[src/rtl/sap_pkg.sv]
// Shared definitions for the SAP program-RAM loader: RAM geometry and the
// loader state encoding.
package sap_pkg;

    localparam int RAM_ADDR_W = 4;
    localparam int RAM_DATA_W = 8;

    typedef enum logic [2:0] {
        IDLE,
        WAIT_DATA,
        SETUP,
        PULSE,
        HOLD,
        READ,
        CHECK,
        DONE
    } ldr_state_t;

endpackage

[src/rtl/ldr_strobe_timer.sv]
// Loadable down-counter that times the SETUP/PULSE/HOLD phases of a RAM
// write strobe. expire pulses for exactly one cycle when a loaded count
// reaches zero; a load value of N gives an expiry N+1 cycles after the load.
module ldr_strobe_timer #(
    parameter int CNT_W = 2
) (
    input  logic             clk,
    input  logic             rst_n,
    input  logic             load,
    input  logic [CNT_W-1:0] load_val,
    output logic             expire
);

    logic [CNT_W-1:0] cnt;
    logic             armed;

    assign expire = armed && (cnt == '0);

    // Count down from the loaded value; disarm once the expiry has fired
    always_ff @(posedge clk or negedge rst_n) begin
        if (!rst_n) begin
            cnt   <= '0;
            armed <= 1'b0;
        end else if (load) begin
            cnt   <= load_val;
            armed <= 1'b1;
        end else if (expire) begin
            armed <= 1'b0;
        end else if (cnt != '0) begin
            cnt   <= cnt - 1'b1;
        end
    end

endmodule

[src/rtl/sap_ram_loader.sv]
// Sequential writer for the SAP 16-word program RAM (two 4-bit chips with
// inverted outputs). Takes one byte per word over valid/ready, writes it with
// a timed CS/WE strobe, then reads every word back and flags the first
// address whose re-inverted contents differ from the shadow copy.
module sap_ram_loader
    import sap_pkg::*;
#(
    parameter int ADDR_W    = RAM_ADDR_W,
    parameter int DATA_W    = RAM_DATA_W,
    parameter int SETUP_CYC = 1,
    parameter int PULSE_CYC = 2,
    parameter int HOLD_CYC  = 1
) (
    input  logic              clk,
    input  logic              rst_n,
    input  logic              start,
    input  logic              in_valid,
    input  logic [DATA_W-1:0] in_data,
    output logic              in_ready,
    output logic [ADDR_W-1:0] ram_a,
    output logic [DATA_W-1:0] ram_d,
    output logic              ram_cs_n,
    output logic              ram_we_n,
    input  logic [DATA_W-1:0] ram_o,
    output logic              busy,
    output logic              done,
    output logic              err,
    output logic [ADDR_W-1:0] err_addr
);

    localparam int MAX_CYC = (SETUP_CYC > PULSE_CYC)
                           ? ((SETUP_CYC > HOLD_CYC) ? SETUP_CYC : HOLD_CYC)
                           : ((PULSE_CYC > HOLD_CYC) ? PULSE_CYC : HOLD_CYC);
    localparam int CNT_W   = $clog2(MAX_CYC + 1);

    ldr_state_t        state, next_state;
    logic [ADDR_W-1:0] addr;
    logic [DATA_W-1:0] shadow [2**ADDR_W];

    logic              cs_n_nxt, we_n_nxt, ready_nxt, done_nxt;
    logic              tmr_load, tmr_expire;
    logic [CNT_W-1:0]  tmr_val;
    logic              accept, last_addr, mismatch;

    assign accept    = (state == WAIT_DATA) && in_valid && in_ready;
    assign last_addr = (addr == {ADDR_W{1'b1}});
    assign mismatch  = ((~ram_o) != shadow[addr]);
    assign ram_a     = addr;

    ldr_strobe_timer #(
        .CNT_W    (CNT_W)
    ) u_timer (
        .clk      (clk),
        .rst_n    (rst_n),
        .load     (tmr_load),
        .load_val (tmr_val),
        .expire   (tmr_expire)
    );

    // Reload the phase timer whenever a strobe phase is entered
    always_comb begin
        tmr_load = 1'b0;
        tmr_val  = '0;
        if (next_state != state) begin
            case (next_state)
                SETUP: begin
                    tmr_load = 1'b1;
                    tmr_val  = CNT_W'(SETUP_CYC - 1);
                end
                PULSE: begin
                    tmr_load = 1'b1;
                    tmr_val  = CNT_W'(PULSE_CYC - 1);
                end
                HOLD: begin
                    tmr_load = 1'b1;
                    tmr_val  = CNT_W'(HOLD_CYC - 1);
                end
                default: ;
            endcase
        end
    end

    // Next-state sequencing: write pass over all words, then verify pass
    always_comb begin
        next_state = state;
        case (state)
            IDLE:      if (start)      next_state = WAIT_DATA;
            WAIT_DATA: if (accept)     next_state = SETUP;
            SETUP:     if (tmr_expire) next_state = PULSE;
            PULSE:     if (tmr_expire) next_state = HOLD;
            HOLD:      if (tmr_expire) next_state = last_addr ? READ : WAIT_DATA;
            READ:                      next_state = CHECK;
            CHECK:                     next_state = last_addr ? DONE : READ;
            DONE:                      next_state = IDLE;
            default:                   next_state = IDLE;
        endcase
    end

    // Strobe and handshake levels decoded from the upcoming state so the
    // registered pins switch together with the state itself
    always_comb begin
        cs_n_nxt  = 1'b1;
        we_n_nxt  = 1'b1;
        ready_nxt = 1'b0;
        done_nxt  = 1'b0;
        case (next_state)
            WAIT_DATA:               ready_nxt = 1'b1;
            SETUP, HOLD, READ, CHECK: cs_n_nxt = 1'b0;
            PULSE: begin
                cs_n_nxt = 1'b0;
                we_n_nxt = 1'b0;
            end
            DONE:                    done_nxt  = 1'b1;
            default: ;
        endcase
    end

    // State register with glitch-free registered strobe/handshake outputs
    always_ff @(posedge clk or negedge rst_n) begin
        if (!rst_n) begin
            state    <= IDLE;
            ram_cs_n <= 1'b1;
            ram_we_n <= 1'b1;
            in_ready <= 1'b0;
            done     <= 1'b0;
        end else begin
            state    <= next_state;
            ram_cs_n <= cs_n_nxt;
            ram_we_n <= we_n_nxt;
            in_ready <= ready_nxt;
            done     <= done_nxt;
        end
    end

    // Address walk, write-data latch, busy and first-mismatch capture
    always_ff @(posedge clk or negedge rst_n) begin
        if (!rst_n) begin
            addr     <= '0;
            ram_d    <= '0;
            busy     <= 1'b0;
            err      <= 1'b0;
            err_addr <= '0;
        end else begin
            case (state)
                IDLE: if (start) begin
                    addr     <= '0;
                    err      <= 1'b0;
                    err_addr <= '0;
                    busy     <= 1'b1;
                end
                WAIT_DATA: if (accept) ram_d <= in_data;
                HOLD: if (tmr_expire) addr <= last_addr ? '0 : addr + 1'b1;
                CHECK: begin
                    if (mismatch && !err) begin
                        err      <= 1'b1;
                        err_addr <= addr;
                    end
                    if (!last_addr) addr <= addr + 1'b1;
                end
                DONE: busy <= 1'b0;
                default: ;
            endcase
        end
    end

    // Shadow copy of each accepted byte for the verify pass
    always_ff @(posedge clk) begin
        if (accept) shadow[addr] <= in_data;
    end

endmodule
[config.mk]
export PLATFORM = ihp-sg13g2
export DESIGN_NAME = sap_ram_loader
export DESIGN_NICKNAME = d
export VERILOG_FILES = /design/src/rtl/sap_pkg.sv /design/src/rtl/ldr_strobe_timer.sv /design/src/rtl/sap_ram_loader.sv
export SDC_FILE = /design/constraint.sdc
export NUM_CORES = 1
export LEC_CHECK = 0
export BUFFER_PORTS_ARGS = -buffer_cell sg13g2_buf_4
export CORE_UTILIZATION = 55
export CTS_CLUSTER_SIZE = 6
export DETAILED_ROUTE_END_ITERATION = 12
export PLACE_DENSITY = 0.84
export SETUP_SLACK_MARGIN = 0.3
export SYNTH_ARGS = -nofsm -noshare
export SYNTH_HDL_FRONTEND = slang
export SYNTH_SLANG_ARGS = --single-unit
[constraint.sdc]
create_clock -name clk -period 2.09 [get_ports clk]
set_clock_uncertainty 0.1 [all_clocks]
set_input_delay 0.5225 -clock clk [delete_from_list [all_inputs] [get_ports clk]]
set_output_delay 0.5225 -clock clk [all_outputs]
set_load 0.02 [all_outputs]
======== Yosys cells after proc, flatten, opt, wreduce, memory -nomap -nowiden ========
Memories as Yosys holds them, arrays and structs flattened.
Index checks and enable logic that the tools add are counted.
cells by class
  add/sub/neg operators ................... 2
  equal/unequal tests ..................... 22
  muxes and demuxes ....................... 35
  bitwise logic cells ..................... 1
  reduce and logical (&&, ||, !) cells .... 20
operator list
  operator                                              count
  equality test 3 bit (second input constant)           8
  case mux 3 bit (8 select lines)                       1
  2-to-1 mux 4 bit                                      5
  2-to-1 mux 3 bit                                      6
  2-to-1 mux 1 bit                                      14
  equality test 3 x 2 -> 1 bit (second input constant)  4
  case mux 4 bit (3 select lines)                       1
  2-to-1 mux 2 bit                                      5
  inequality test 2 bit (second input constant)         5
  nonzero test 2 bit                                    5
  inequality test 8 bit                                 1
  inverter 8 bit                                        1
  case mux 4 bit (2 select lines)                       1
  equality test 3 x 1 -> 1 bit (second input constant)  2
  AND reduction 2 bit                                   3
  OR reduction 5 bit                                    1
  adder 4 x 1 -> 4 bit (second input constant)          1
  equality test 4 bit (second input constant)           1
  logical AND 1 bit                                     4
  case mux 1 bit (2 select lines)                       2
  AND reduction 4 bit                                   1
  zero test 3 bit                                       1
  inequality test 3 bit                                 1
  AND reduction 3 bit                                   1
  other kinds (5)                                       5
storage, ports and cells
  flip-flop bits (word level) ............. 28
  RAM bits ................................ 128
  bits of input ports ..................... 20
  output and inout port bits .............. 22
  word-level logic and storage cells ...... 93
  memories ................................ 1
memory list
  name    depth  width  read ports  clocked after memory_dff  wr ports  RTL line              source
  shadow  16     8      1           0                         1         sap_ram_loader.sv:38  logic [DATA_W-1:0] shadow [2**ADDR_W];

======== Longest topological paths before layout ========
Gate-level depths: netlist (run 1).
  depth after elaboration ................. 11
  mapped depth ............................ 10
  gate-level depth less buffers ........... 7

======== By module ========
From an unflattened synthesis (run 1), not the netlist that was laid out.
second synthesis, totals
  cell total of the unflattened synthesis .. 561
  area total of the unflattened synthesis .. 13896.5 um^2
modules (own cells, without submodules)
  module            times used  cells each  area each (um^2)  seq. area each (um^2)
  sap_ram_loader    1           548         13667.8           7495.3
  ldr_strobe_timer  1           13          228.6             147.0

======== Least setup slack after synthesis (run 1) ========
No wires, ideal clock.
  path type ............................... input to register
  start point ............................. input ram_o[6]
  end point ............................... register err_addr[0]
  library setup time ...................... 119 ps
  arrival ................................. 1582 ps
  data required time ...................... 1871 ps
  slack ................................... 289 ps
  cell stages on the path ................. 7
  path buffers ............................ 1
  path through ............................ buf_1 -> xnor2_1 -> mux2_1 -> or4_1 -> a221oi_1 -> a221oi_1 -> mux2_1
between the ends
  longest elaborated chain between the ends .. 5
RTL lines
  element                                 RTL line               source
  from (decl)                             sap_ram_loader.sv:24   input logic [DATA_W-1:0] ram_o,
  inverter 8 bit                          sap_ram_loader.sv:47   assign mismatch = ((~ram_o) != shadow[addr]);
  inequality test 8 bit                   sap_ram_loader.sv:47
  logical AND 1 bit                       sap_ram_loader.sv:154  if (mismatch && !err) begin
  inequality test 2 bit (no source line)  --
  AND reduction 3 bit (no source line)    --
  to (signal assigned)                    sap_ram_loader.sv:156  err_addr <= addr;
  to (decl)                               sap_ram_loader.sv:28   output logic [ADDR_W-1:0] err_addr
No other way between the ends.
A chain may end at the register's enable or synchronous reset.

======== Worst setup path after layout (run 1) ========
  start point ............................. register addr[0], in the netlist ram_a[0]
  end point ............................... register err_addr[3]
between the ends
  longest elaborated chain between the ends .. 5
RTL lines
  element                                 RTL line               source
  from (decl)                             sap_ram_loader.sv:37   logic [ADDR_W-1:0] addr;
  from (signal assigned)                  sap_ram_loader.sv:152  HOLD: if (tmr_expire) addr <= last_addr ? '0 : addr + 1'b1;
  from (signal assigned)                  sap_ram_loader.sv:158  if (!last_addr) addr <= addr + 1'b1;
  memory read (16 x 8 bit)                --
  inequality test 8 bit                   sap_ram_loader.sv:47
  logical AND 1 bit                       sap_ram_loader.sv:154
  inequality test 2 bit (no source line)  --
  AND reduction 3 bit (no source line)    --
No other way between the ends.

==> flow_metrics.tcl, run 1 <==
set metrics [dict create \
    drcViolationCount 0 \
    nFillCells 1030 \
    synth_common_cells "181 x mux2_1, 156 x dfrbpq_1, 45 x buf_1" \
    yosysWarningCount 1 \
    fin_nets 833 \
    clock-sinks 156 \
    status "finished with violations" \
    placementRows 41 \
    fin_cells 815 \
    grt_max_degree 17 \
    synth_seq_cells 156 \
    area_delta_synth_final_pct 22.93 \
    cellPowerDensity_nw_per_um2 536.0 \
    tap_cells 0 \
    crit_fanout 6 \
    setup_tns_ps 0 \
    ctsRootBufferMaster "buf_8" \
    worstSetupPathType "flip-flop to flip-flop" \
    arrival_ps 1930 \
    wirelength_mm 25.82 \
    hold_buffers 0 \
    period_minus_slack_ps 1786 \
    grt_pass1_wl_mm 39.44 \
    endpoint_kind "flip-flop" \
    worstMarginPinSlew_ps 335.9 \
    dp_cells 758 \
    die-area_um2 37670 \
    gp_congestion 0.4622 \
    maxCapViolations 0 \
    cpMostUsedCell "mux2_1" \
    wire_per_inst_um 31.67 \
    dpl.hpwl_mm 18.58 \
    synth_ff_type "dfrbpq_1" \
    finalCoreUtilization_pct 69.70 \
    grt_pass1_vias 5405 \
    synth.most_common_cell "mux2_1" \
    clockBufferDepth 3 \
    io_pins 42 \
    drive_gt1_share_pct 15.95 \
    start_kind "flip-flop" \
    overflow 0 \
    preCtsSetupSlack_ps 135.5 \
    antenna_found_initial 0 \
    syn_area_per_cell_um2 23.96 \
    ys_seq_area_share_pct 54.90 \
    insertion_delay_ps 380 \
    yosys.cell_types.count 30 \
    cts_buffers 49 \
    drv_fanout 1 \
    finalSetupViolCount 0 \
    drt_iter0_markers 270 \
    dieWidth_um 194.1 \
    crit_slowest_cell "dfrbpq_2" \
    fmax_mhz 560.1 \
    initial_core_util_pct 56.70 \
    synthTopCellsByArea "dfrbpq_1 55%, mux2_1 24%, mux4_1 5.2%, xnor2_1 2.5%, buf_1 2.3%" \
    die_h_um 194.1 \
    rsz0062_at_grt "yes" \
    slew_viol_final 0 \
    yosysTopAreaCellShare_pct 54.90 \
    cp_slowest_stage_delay_ps 220 \
    wl_metal3_mm 10.38 \
    crit_required_ps 2240 \
    crit_chain "buf_8 > mux2_1 > xnor2_1 > mux2_1 > or4_1 > a221oi_1 > a221oi_1 > buf_2 > mux2_1" \
    finalHoldViolCount 0 \
    relSlewSlack_pct 86.61 \
    drtPass1Iterations 4 \
    dr_wl_metal4_mm 1.267 \
    wl_metal2_mm 14.15 \
    max-vdd-ir-drop_mv 8.357 \
    synthesis.area_um2 13920 \
    num_vias 5051 \
    synth_area_leader_cell "dfrbpq_1" \
    viasPerCell 6.198 \
    violations "fanout limit" \
    core_area_um2 24550 \
    portBuffers 41 \
    grt_use_total_pct 9.450 \
    clk_pin_slew_ps 20 \
    min_path_type "flip-flop to flip-flop" \
    ant_nets 0 \
    leakagePower_nw 601.5 \
    antenna_cells 0 \
    min_period_over_period_pct 85.43 \
    cts_tree "built" \
    syn_inst 581 \
    layout_setup_ws_ps 304.5 \
    h-tree-depth 5 \
]
==> power by group <==
part | switching (W) | total, W | internal [W]
Sequential | 0.000127 | 0.00459 | 0.00447
Clock | 0.00102 | 0.00329 | 0.00227
Combinational | 0.000605 | 0.00128 | 0.000679
==> logic make-up after synthesis <==
logic type | Yosys count | synth area share (%)
other cells | 1 | 0.05214
buf+inv | 64 | 4.406
simple gates | 93 | 5.892
flops | 156 | 54.90
mux | 200 | 28.79
xor+xnor | 34 | 3.545
compound gates | 33 | 2.410
==> path summary, 6_finish.rpt <==
kind                       slack, ps                       start                         end  cells past startpoint
setup reg to reg                 300        ram_a[0]$_DFFE_PN0P_     err_addr[3]$_DFFE_PN0P_                      9
max in group asynchronous       1270                       rst_n  u_timer.cnt[0]$_DFFE_PN0P_                      2
hold reg to reg                  210  u_timer.cnt[0]$_DFFE_PN0P_  u_timer.cnt[0]$_DFFE_PN0P_                      1
setup / recovery                 300        ram_a[0]$_DFFE_PN0P_     err_addr[3]$_DFFE_PN0P_                      9
min in group asynchronous        270                       rst_n          ram_we_n$_DFF_PN1_                      1
hold / removal                   210  u_timer.cnt[0]$_DFFE_PN0P_  u_timer.cnt[0]$_DFFE_PN0P_                      1
==> sequential cells by signal (all words and copies together) (netlist names) <==
signal	cells
ram_cs_n	1
err	1
in_ready	1
done	1
err_addr	4
shadow	128
busy	1
ram_d	8
ram_a	4
u_timer.cnt	2
u_timer.armed	1
ram_we_n	1
state	3
==> per-layer routing <==
layer | global-route usage [%] | vias up | part of all wire [%]
Metal1 | - | 2529 | -
Metal2 | 24.28 | 2349 | 55
Metal3 | 13.87 | 169 | 40
Metal4 | 0.8039 | 4 | 4.9
Metal5 | 0 | - | 0.081
==> metrics by stage <==
step	power (W)	area (um2)	hold slack (ps)
after floorplan	0.005469	14840	165.2
after global placement	0.005793	15400	180.6
after detailed placement	0.005838	15400	197.9
after CTS	0.009137	17010	204.9
after global routing	0.009458	17110	191.7
final	0.009172	17110	208.4
==> worst max-delay path, delay by kind of cell, from the launching register on <==
kind	cells	cell delay [ps]
muxes	3	440
DFF	1	220
and+or+nand+nor	1	200
AOI/OAI and AO/OA	2	340
buffers and inverters	2	220
xor gates and xnor gates	1	110
==> layout make-up <==
type                    instances  area (um2)  share of cell area [%]
clock buffers                  49        1504                   8.790
clock inverters                 4       21.77                  0.1272
inverters                       5       27.22                  0.1591
multi-input cells             360        5690                   33.25
flip-flops and latches        156        7648                   44.69
tie cells                     128       929.0                   5.429
repair buffers                113        1292                   7.550
==> timing repair <==
item | 4_1_cts | 5_1_grt
setup buffers | 2 | 2
endpoints found under the setup margin | 11 | 11
hold endpoints to repair | 0 | 0
resized for setup | 15 | 13
cloned | 0 | 0
pin swaps | 2 | 3
==> cell usage in the layout, fill, tap and decap left out, types with 3 or more instances in the layout <==
cell | netlist | final
nand3_1 | 19 | 19
nor3_1 | 8 | 7
and2_1 | 13 | 13
mux2_1 | 181 | 181
dfrbpq_1 | 156 | 153
nor2b_1 | 6 | 6
or2_1 | 3 | 3
o21ai_1 | 11 | 11
nor2_1 | 15 | 15
xnor2_1 | 24 | 24
a22oi_1 | 4 | 4
a21oi_1 | 11 | 11
buf_8 | 3 | 40
a21o_1 | 5 | 5
tiehi | 1 | 128
buf_16 | 2 | 16
buf_4 | 3 | 44
dfrbpq_2 | 0 | 3
inv_1 | 5 | 9
nor4_2 | 1 | 3
nand2_1 | 18 | 17
buf_1 | 45 | 41
mux4_1 | 19 | 19
buf_2 | 6 | 21
nand2b_1 | 4 | 4
xor2_1 | 10 | 10
Note: power is estimated with default switching activity, not from simulation.
==> run 2, diff against run 1 <==
--- a/config.mk
+++ b/config.mk
@@ -6,10 +6,10 @@
 export NUM_CORES = 1
 export LEC_CHECK = 0
 export BUFFER_PORTS_ARGS = -buffer_cell sg13g2_buf_4
-export CORE_UTILIZATION = 55
+export CORE_UTILIZATION = 40
 export CTS_CLUSTER_SIZE = 6
 export DETAILED_ROUTE_END_ITERATION = 12
-export PLACE_DENSITY = 0.84
+export PLACE_DENSITY = 0.66
 export SETUP_SLACK_MARGIN = 0.3
 export SYNTH_ARGS = -nofsm -noshare
 export SYNTH_HDL_FRONTEND = slang
==> run 2 against run 1 <==
  * The flow still finishes with violations (fanout limit)
  * Sequential share of layout area shrank 0.17 points
  * Final cell count rose by 0.86%
  * Flip-flop and latch count unchanged
  * Setup slack better by 37 ps
  * Routed wire length shrank 5.4%
  * Critical path depth grew 1
  * Clock-buffer cell count unchanged
  * Power down 0.47%
  * First-iteration DRC count fell by 45%
  * Die area rose by 30%
==> flow_metrics.tcl, run 2 (synthesis gave the netlist of run 1 again) <==
set metrics [dict create \
    period_minus_slack_ps 1749 \
    endpoint_kind "flip-flop" \
    start_kind "flip-flop" \
    grt_pass1_wl_mm 37.85 \
    cellPowerDensity_nw_per_um2 531.4 \
    die-area_um2 49080 \
    worstMarginPinSlew_ps 290.2 \
    layout.cells.most_common "mux2_1" \
    core_area_um2 33790 \
    critPathTopFamily "compound AO/OA/AOI/OAI gates" \
    antenna_found_initial 0 \
    setup_tns_ps 0 \
    most-common-layout-cells "181 x mux2_1, 153 x dfrbpq_1, 128 x tiehi, 46 x buf_1" \
    dpl-instance-area_um2 15440 \
    finalSetupViolCount 0 \
    h-tree-depth 5 \
    initial_core_util_pct 41.19 \
    critical_path_buf_inv_count 3 \
    status "finished with violations" \
    fin_nets 840 \
    layout_setup_ws_ps 341.2 \
    rsz0062_at_grt "yes" \
    crit_fanout 8 \
    grt_use_total_pct 6.766 \
    cts_buffers 49 \
    ant_nets 0 \
    cts_tree "built" \
    antenna_cells 0 \
    num_vias 4843 \
    drt_iter0_markers 149 \
    finalHoldViolCount 0 \
    insertion_delay_ps 370 \
    clock-sinks 156 \
    crit_chain "buf_8 > buf_1 > mux2_1 > xor2_1 > a22oi_1 > or4_1 > a221oi_1 > a221oi_1 > buf_2 > mux2_1" \
    wire_per_inst_um 29.72 \
    die_h_um 221.6 \
    overflow 0 \
    clk_pin_slew_ps 30 \
    placementRows 48 \
    grt_pass1_vias 5370 \
    max-vdd-ir-drop_mv 13.49 \
    relSlewSlack_pct 88.43 \
    largest_reg_flops 128 \
    cp_slowest_stage_delay_ps 210 \
    io_pins 42 \
    finalCoreUtilization_pct 50.83 \
    maxCapViolations 0 \
    worstSetupPathType "flip-flop to flip-flop" \
    leakagePower_nw 1163 \
    clockBufferDepth 3 \
    area_delta_synth_final_pct 23.40 \
    gp_congestion 0.4503 \
    crit_required_ps 2240 \
    portBuffers 41 \
    preCtsSetupSlack_ps 142.2 \
    drv_fanout 1 \
    finalInstanceArea_um2 17180 \
    dpl.hpwl_mm 18.34 \
    drive_gt1_share_pct 15.94 \
    viasPerCell 5.892 \
    fmax_mhz 571.8 \
    slew_viol_final 0 \
    dieWidth_um 221.6 \
    wirelength_mm 24.43 \
    arrival_ps 1900 \
    drcViolationCount 0 \
    regMostFlops "shadow" \
    tap_cells 0 \
    crit_slowest_cell "dfrbpq_2" \
    min_period_over_period_pct 83.68 \
    ctsRootBufferMaster "buf_8" \
    drtPass1Iterations 4 \
    min_path_type "flip-flop to flip-flop" \
    violations "fanout limit" \
    reg.largest.list "shadow x128, ram_d x8" \
    grt_max_degree 17 \
]
## run 2: final timing paths
| path | slack (ps) | endpoint | startpoint | cells after the start |
|---|---|---|---|---|
| worst max register to register | 340 | err_addr[3]$_DFFE_PN0P_ | ram_a[0]$_DFFE_PN0P_ | 10 |
| worst max-delay path | 340 | err_addr[3]$_DFFE_PN0P_ | ram_a[0]$_DFFE_PN0P_ | 10 |
| max in group asynchronous | 1180 | ram_d[1]$_DFFE_PN0P_ | rst_n | 3 |
| min in group asynchronous | 240 | busy$_DFFE_PN0P_ | rst_n | 1 |
| worst min-delay path | 200 | u_timer.cnt[1]$_DFFE_PN0P_ | u_timer.cnt[1]$_DFFE_PN0P_ | 2 |
| worst min register to register | 200 | u_timer.cnt[1]$_DFFE_PN0P_ | u_timer.cnt[1]$_DFFE_PN0P_ | 2 |
## run 2: area by class of cell
cell class | count | area [um2]
fillers | 1832 | 16610
flip-flops and latches | 156 | 7648
multi-input cells | 360 | 5683
clock buffers | 49 | 1504
repair buffers | 120 | 1364
tie cells | 128 | 929.0
inverters | 5 | 27.22
clock inverters | 4 | 21.77
## run 2: repair_timing
item                       CTS  global route
hold buffers                 0             0
setup buffers                3            10
setup endpoints to repair    7             7
resized for setup            8            12
pin swaps                    3             5
## run 2: worst register-to-register path: stages (launching register included)
cell      delay (ps)
dfrbpq_2         210
buf_8            100
buf_1             80
mux2_1           170
xor2_1            80
a22oi_1           80
or4_1            210
a221oi_1         200
a221oi_1         130
buf_2            120
mux2_1           130
## run 2: per-layer routing
metal   vias to the layer above  routed length, um  part of all wire [%]  GRT usage [%]
Metal1                     2547                  -                     -              -
Metal2                     2234              13230                    54          16.43
Metal3                       60              10930                    45          11.08
Metal4                        2                259                   1.1        0.06256
Metal5                        -                  2                0.0082              0
## run 2: where the power goes
group,switching (W),internal (W)
clock network,0.000997,0.00227
logic,0.000583,0.000680
registers,0.000128,0.00447
## run 2: per-stage QoR
stage | power, W | cells | hold slack (ps)
floorplan | 0.005469 | 708 | 165.2
CTS | 0.009146 | 812 | 203.3
detailed placement | 0.005852 | 756 | 196.7
global route | 0.009431 | 822 | 214.3
global placement | 0.005823 | 756 | 190.4
finish | 0.009128 | 822 | 205.0
==> run 3, diff against run 2 <==
--- a/config.mk
+++ b/config.mk
@@ -9,7 +9,7 @@
 export CORE_UTILIZATION = 40
 export CTS_CLUSTER_SIZE = 6
 export DETAILED_ROUTE_END_ITERATION = 12
-export PLACE_DENSITY = 0.66
+export PLACE_DENSITY = 0.68
 export SETUP_SLACK_MARGIN = 0.3
 export SYNTH_ARGS = -nofsm -noshare
 export SYNTH_HDL_FRONTEND = slang
==> constraint.sdc (replaced) <==
create_clock -name clk -period 1.6 [get_ports clk]
set_clock_uncertainty 0.1 [all_clocks]
set_input_delay 0.4 -clock clk [delete_from_list [all_inputs] [get_ports clk]]
set_output_delay 0.4 -clock clk [all_outputs]
set_load 0.02 [all_outputs]
==> run 3 against run 2 <==
  * The flow finishes with violations (fanout limit, setup timing)
  * Critical path type unchanged
  * Setup slack worse by 480 ps
  * Final cell count up 5.6%
  * Sequential share of layout area down 2.9 points
  * Core utilization up 3.6 points
  * Die area unchanged
  * Global-route usage up 0.38 points
==> flow_metrics.tcl, run 3 (synthesis gave the netlist of run 1 again) <==
set metrics [dict create \
    most-common-layout-cells "181 x mux2_1, 150 x dfrbpq_1, 128 x tiehi, 69 x buf_8, 66 x buf_1" \
    layout_setup_ws_ps -134.0 \
    io_pins 42 \
    core_area_um2 33790 \
    drcViolationCount 0 \
    cts_buffers 49 \
    initial_core_util_pct 41.19 \
    cpMostUsedCell "buf_2" \
    placementRows 48 \
    drv_fanout 1 \
    finalHoldViolCount 0 \
    grt_use_total_pct 7.148 \
    cp_slowest_stage_delay_ps 250 \
    clock-sinks 156 \
    grt_max_degree 17 \
    crit_fanout 7 \
    antenna_cells 0 \
    fin_nets 885 \
    dr_wl_metal4_um 486 \
    finalInstanceArea_um2 18400 \
    clockBufferDepth 3 \
    fmax_mhz 576.7 \
    insertion_delay_ps 380 \
    grt_busiest_layer "Metal2" \
    min_path_type "input port to async pin" \
    reg.largest.list "shadow x128, ram_d x8" \
    max-vdd-ir-drop_mv 11.17 \
    setup_tns_ps -586.6 \
    p_total_w 0.01230 \
    tap_cells 0 \
    die-area_um2 49080 \
    wirelength_mm 25.93 \
    use_metal2_pct 17.66 \
    crit_slowest_cell "dfrbpq_2" \
    metal4_usage_pct 0.09830 \
    cellPowerDensity_nw_per_um2 668.3 \
    critical_path_buf_inv_count 3 \
    ctsRootBufferMaster "buf_8" \
    relSlewSlack_pct 89.74 \
    h-tree-depth 5 \
    viasPerCell 5.785 \
    overflow 0 \
    endpoint_kind "flip-flop" \
    min_period_over_period_pct 108.4 \
    start_kind "flip-flop" \
    grt_pass1_vias 5434 \
    dpl.hpwl_mm 18.74 \
    rsz0062_at_grt "yes" \
    cts_tree "built" \
    violations "fanout limit, setup timing" \
    arrival_ps 1890 \
    wl_metal2_mm 14.18 \
    worstSetupPathType "flip-flop to flip-flop" \
    status "finished with violations" \
    maxCapViolations 0 \
    dpl-instance-area_um2 15850 \
    crit_chain "buf_2 > mux2_1 > xnor2_1 > nor4_2 > a22oi_1 > a221oi_1 > buf_2 > a221oi_1 > buf_2 > mux2_1" \
    drive_gt1_share_pct 20.51 \
    clk_pin_slew_ps 30 \
    die_h_um 221.6 \
    wire_per_inst_um 29.87 \
    layout.cells.most_common "mux2_1" \
    ant_nets 0 \
    dieWidth_um 221.6 \
    slew_viol_final 0 \
    crit_required_ps 1760 \
    wl_metal3_mm 11.27 \
    leakagePower_nw 1130 \
    regMostFlops "shadow" \
    worstMarginPinSlew_ps 257.1 \
    critPathTopFamily "buffers and inverters" \
    antenna_found_initial 0 \
    drt_iter0_markers 176 \
    finalSetupViolCount 5 \
    num_vias 5021 \
    largest_reg_flops 128 \
    period_minus_slack_ps 1734 \
    metal3_usage_pct 11.44 \
    portBuffers 41 \
    gp_congestion 0.4725 \
    area_delta_synth_final_pct 32.19 \
    drtPass1Iterations 4 \
    grt_pass1_wl_mm 39.43 \
]
run 3: cell types whose count changed in the layout (fill, tap and decap cells not counted), sizes merged:
cell / delta
buf: +46
run 3: worst paths after layout:
path | slack [ps] | end | from | cells after the start
setup / recovery | -130 | err_addr[3]$_DFFE_PN0P_ | ram_a[0]$_DFFE_PN0P_ | 10
hold / removal | 130 | ram_cs_n$_DFF_PN1_ | rst_n | 1
setup reg to reg | -130 | err_addr[3]$_DFFE_PN0P_ | ram_a[0]$_DFFE_PN0P_ | 10
hold reg to reg | 200 | u_timer.cnt[0]$_DFFE_PN0P_ | u_timer.cnt[0]$_DFFE_PN0P_ | 1
max in group asynchronous | 940 | err$_DFFE_PN0P_ | rst_n | 2
min in group clk | 130 | shadow[8][1]$_DFFE_PP_ | in_data[1] | 2
run 3: per-stage QoR:
step           setup slack, ps  hold WS, ps  util [%]  cells
2_1_floorplan           -30.20        165.2         -    708
5_1_grt                 -261.9        86.62     54.46    868
3_3_place_gp            -149.6        186.8     46.91    781
4_1_cts                 -141.4        112.7     53.09    856
3_5_place_dp            -231.3        191.1     46.91    781
6_report                -134.0        128.1     54.46    868
run 3: layer usage:
metal   up-vias  share of wire [%]
Metal4        0                1.9
Metal1     2644                  -
Metal5        -                  0
Metal2     2301                 55
Metal3       76                 43
run 3: repair_timing:
item | CTS | global route
setup buffers | 21 | 12
hold buffers | 0 | 0
pin swaps | 18 | 21
endpoints found under the setup margin | 143 | 153
resized for setup | 52 | 38
run 3: layout make-up:
class | instances | area [um2]
inverter | 5 | 27.22
sequential | 156 | 7653
fill | 1692 | 15390
multi-input combinational | 360 | 5763
tie | 128 | 929.0
clock inverter | 4 | 21.77
clock buffer | 50 | 1511
timing repair buffer | 165 | 2497
run 3: power breakdown:
group | total (W) | switching (W) | internal, W
logic | 0.00201 | 0.000859 | 0.00116
clock network | 0.00427 | 0.00130 | 0.00298
registers | 0.00601 | 0.000169 | 0.00584
total | 0.0123 | 0.00232 | 0.00997
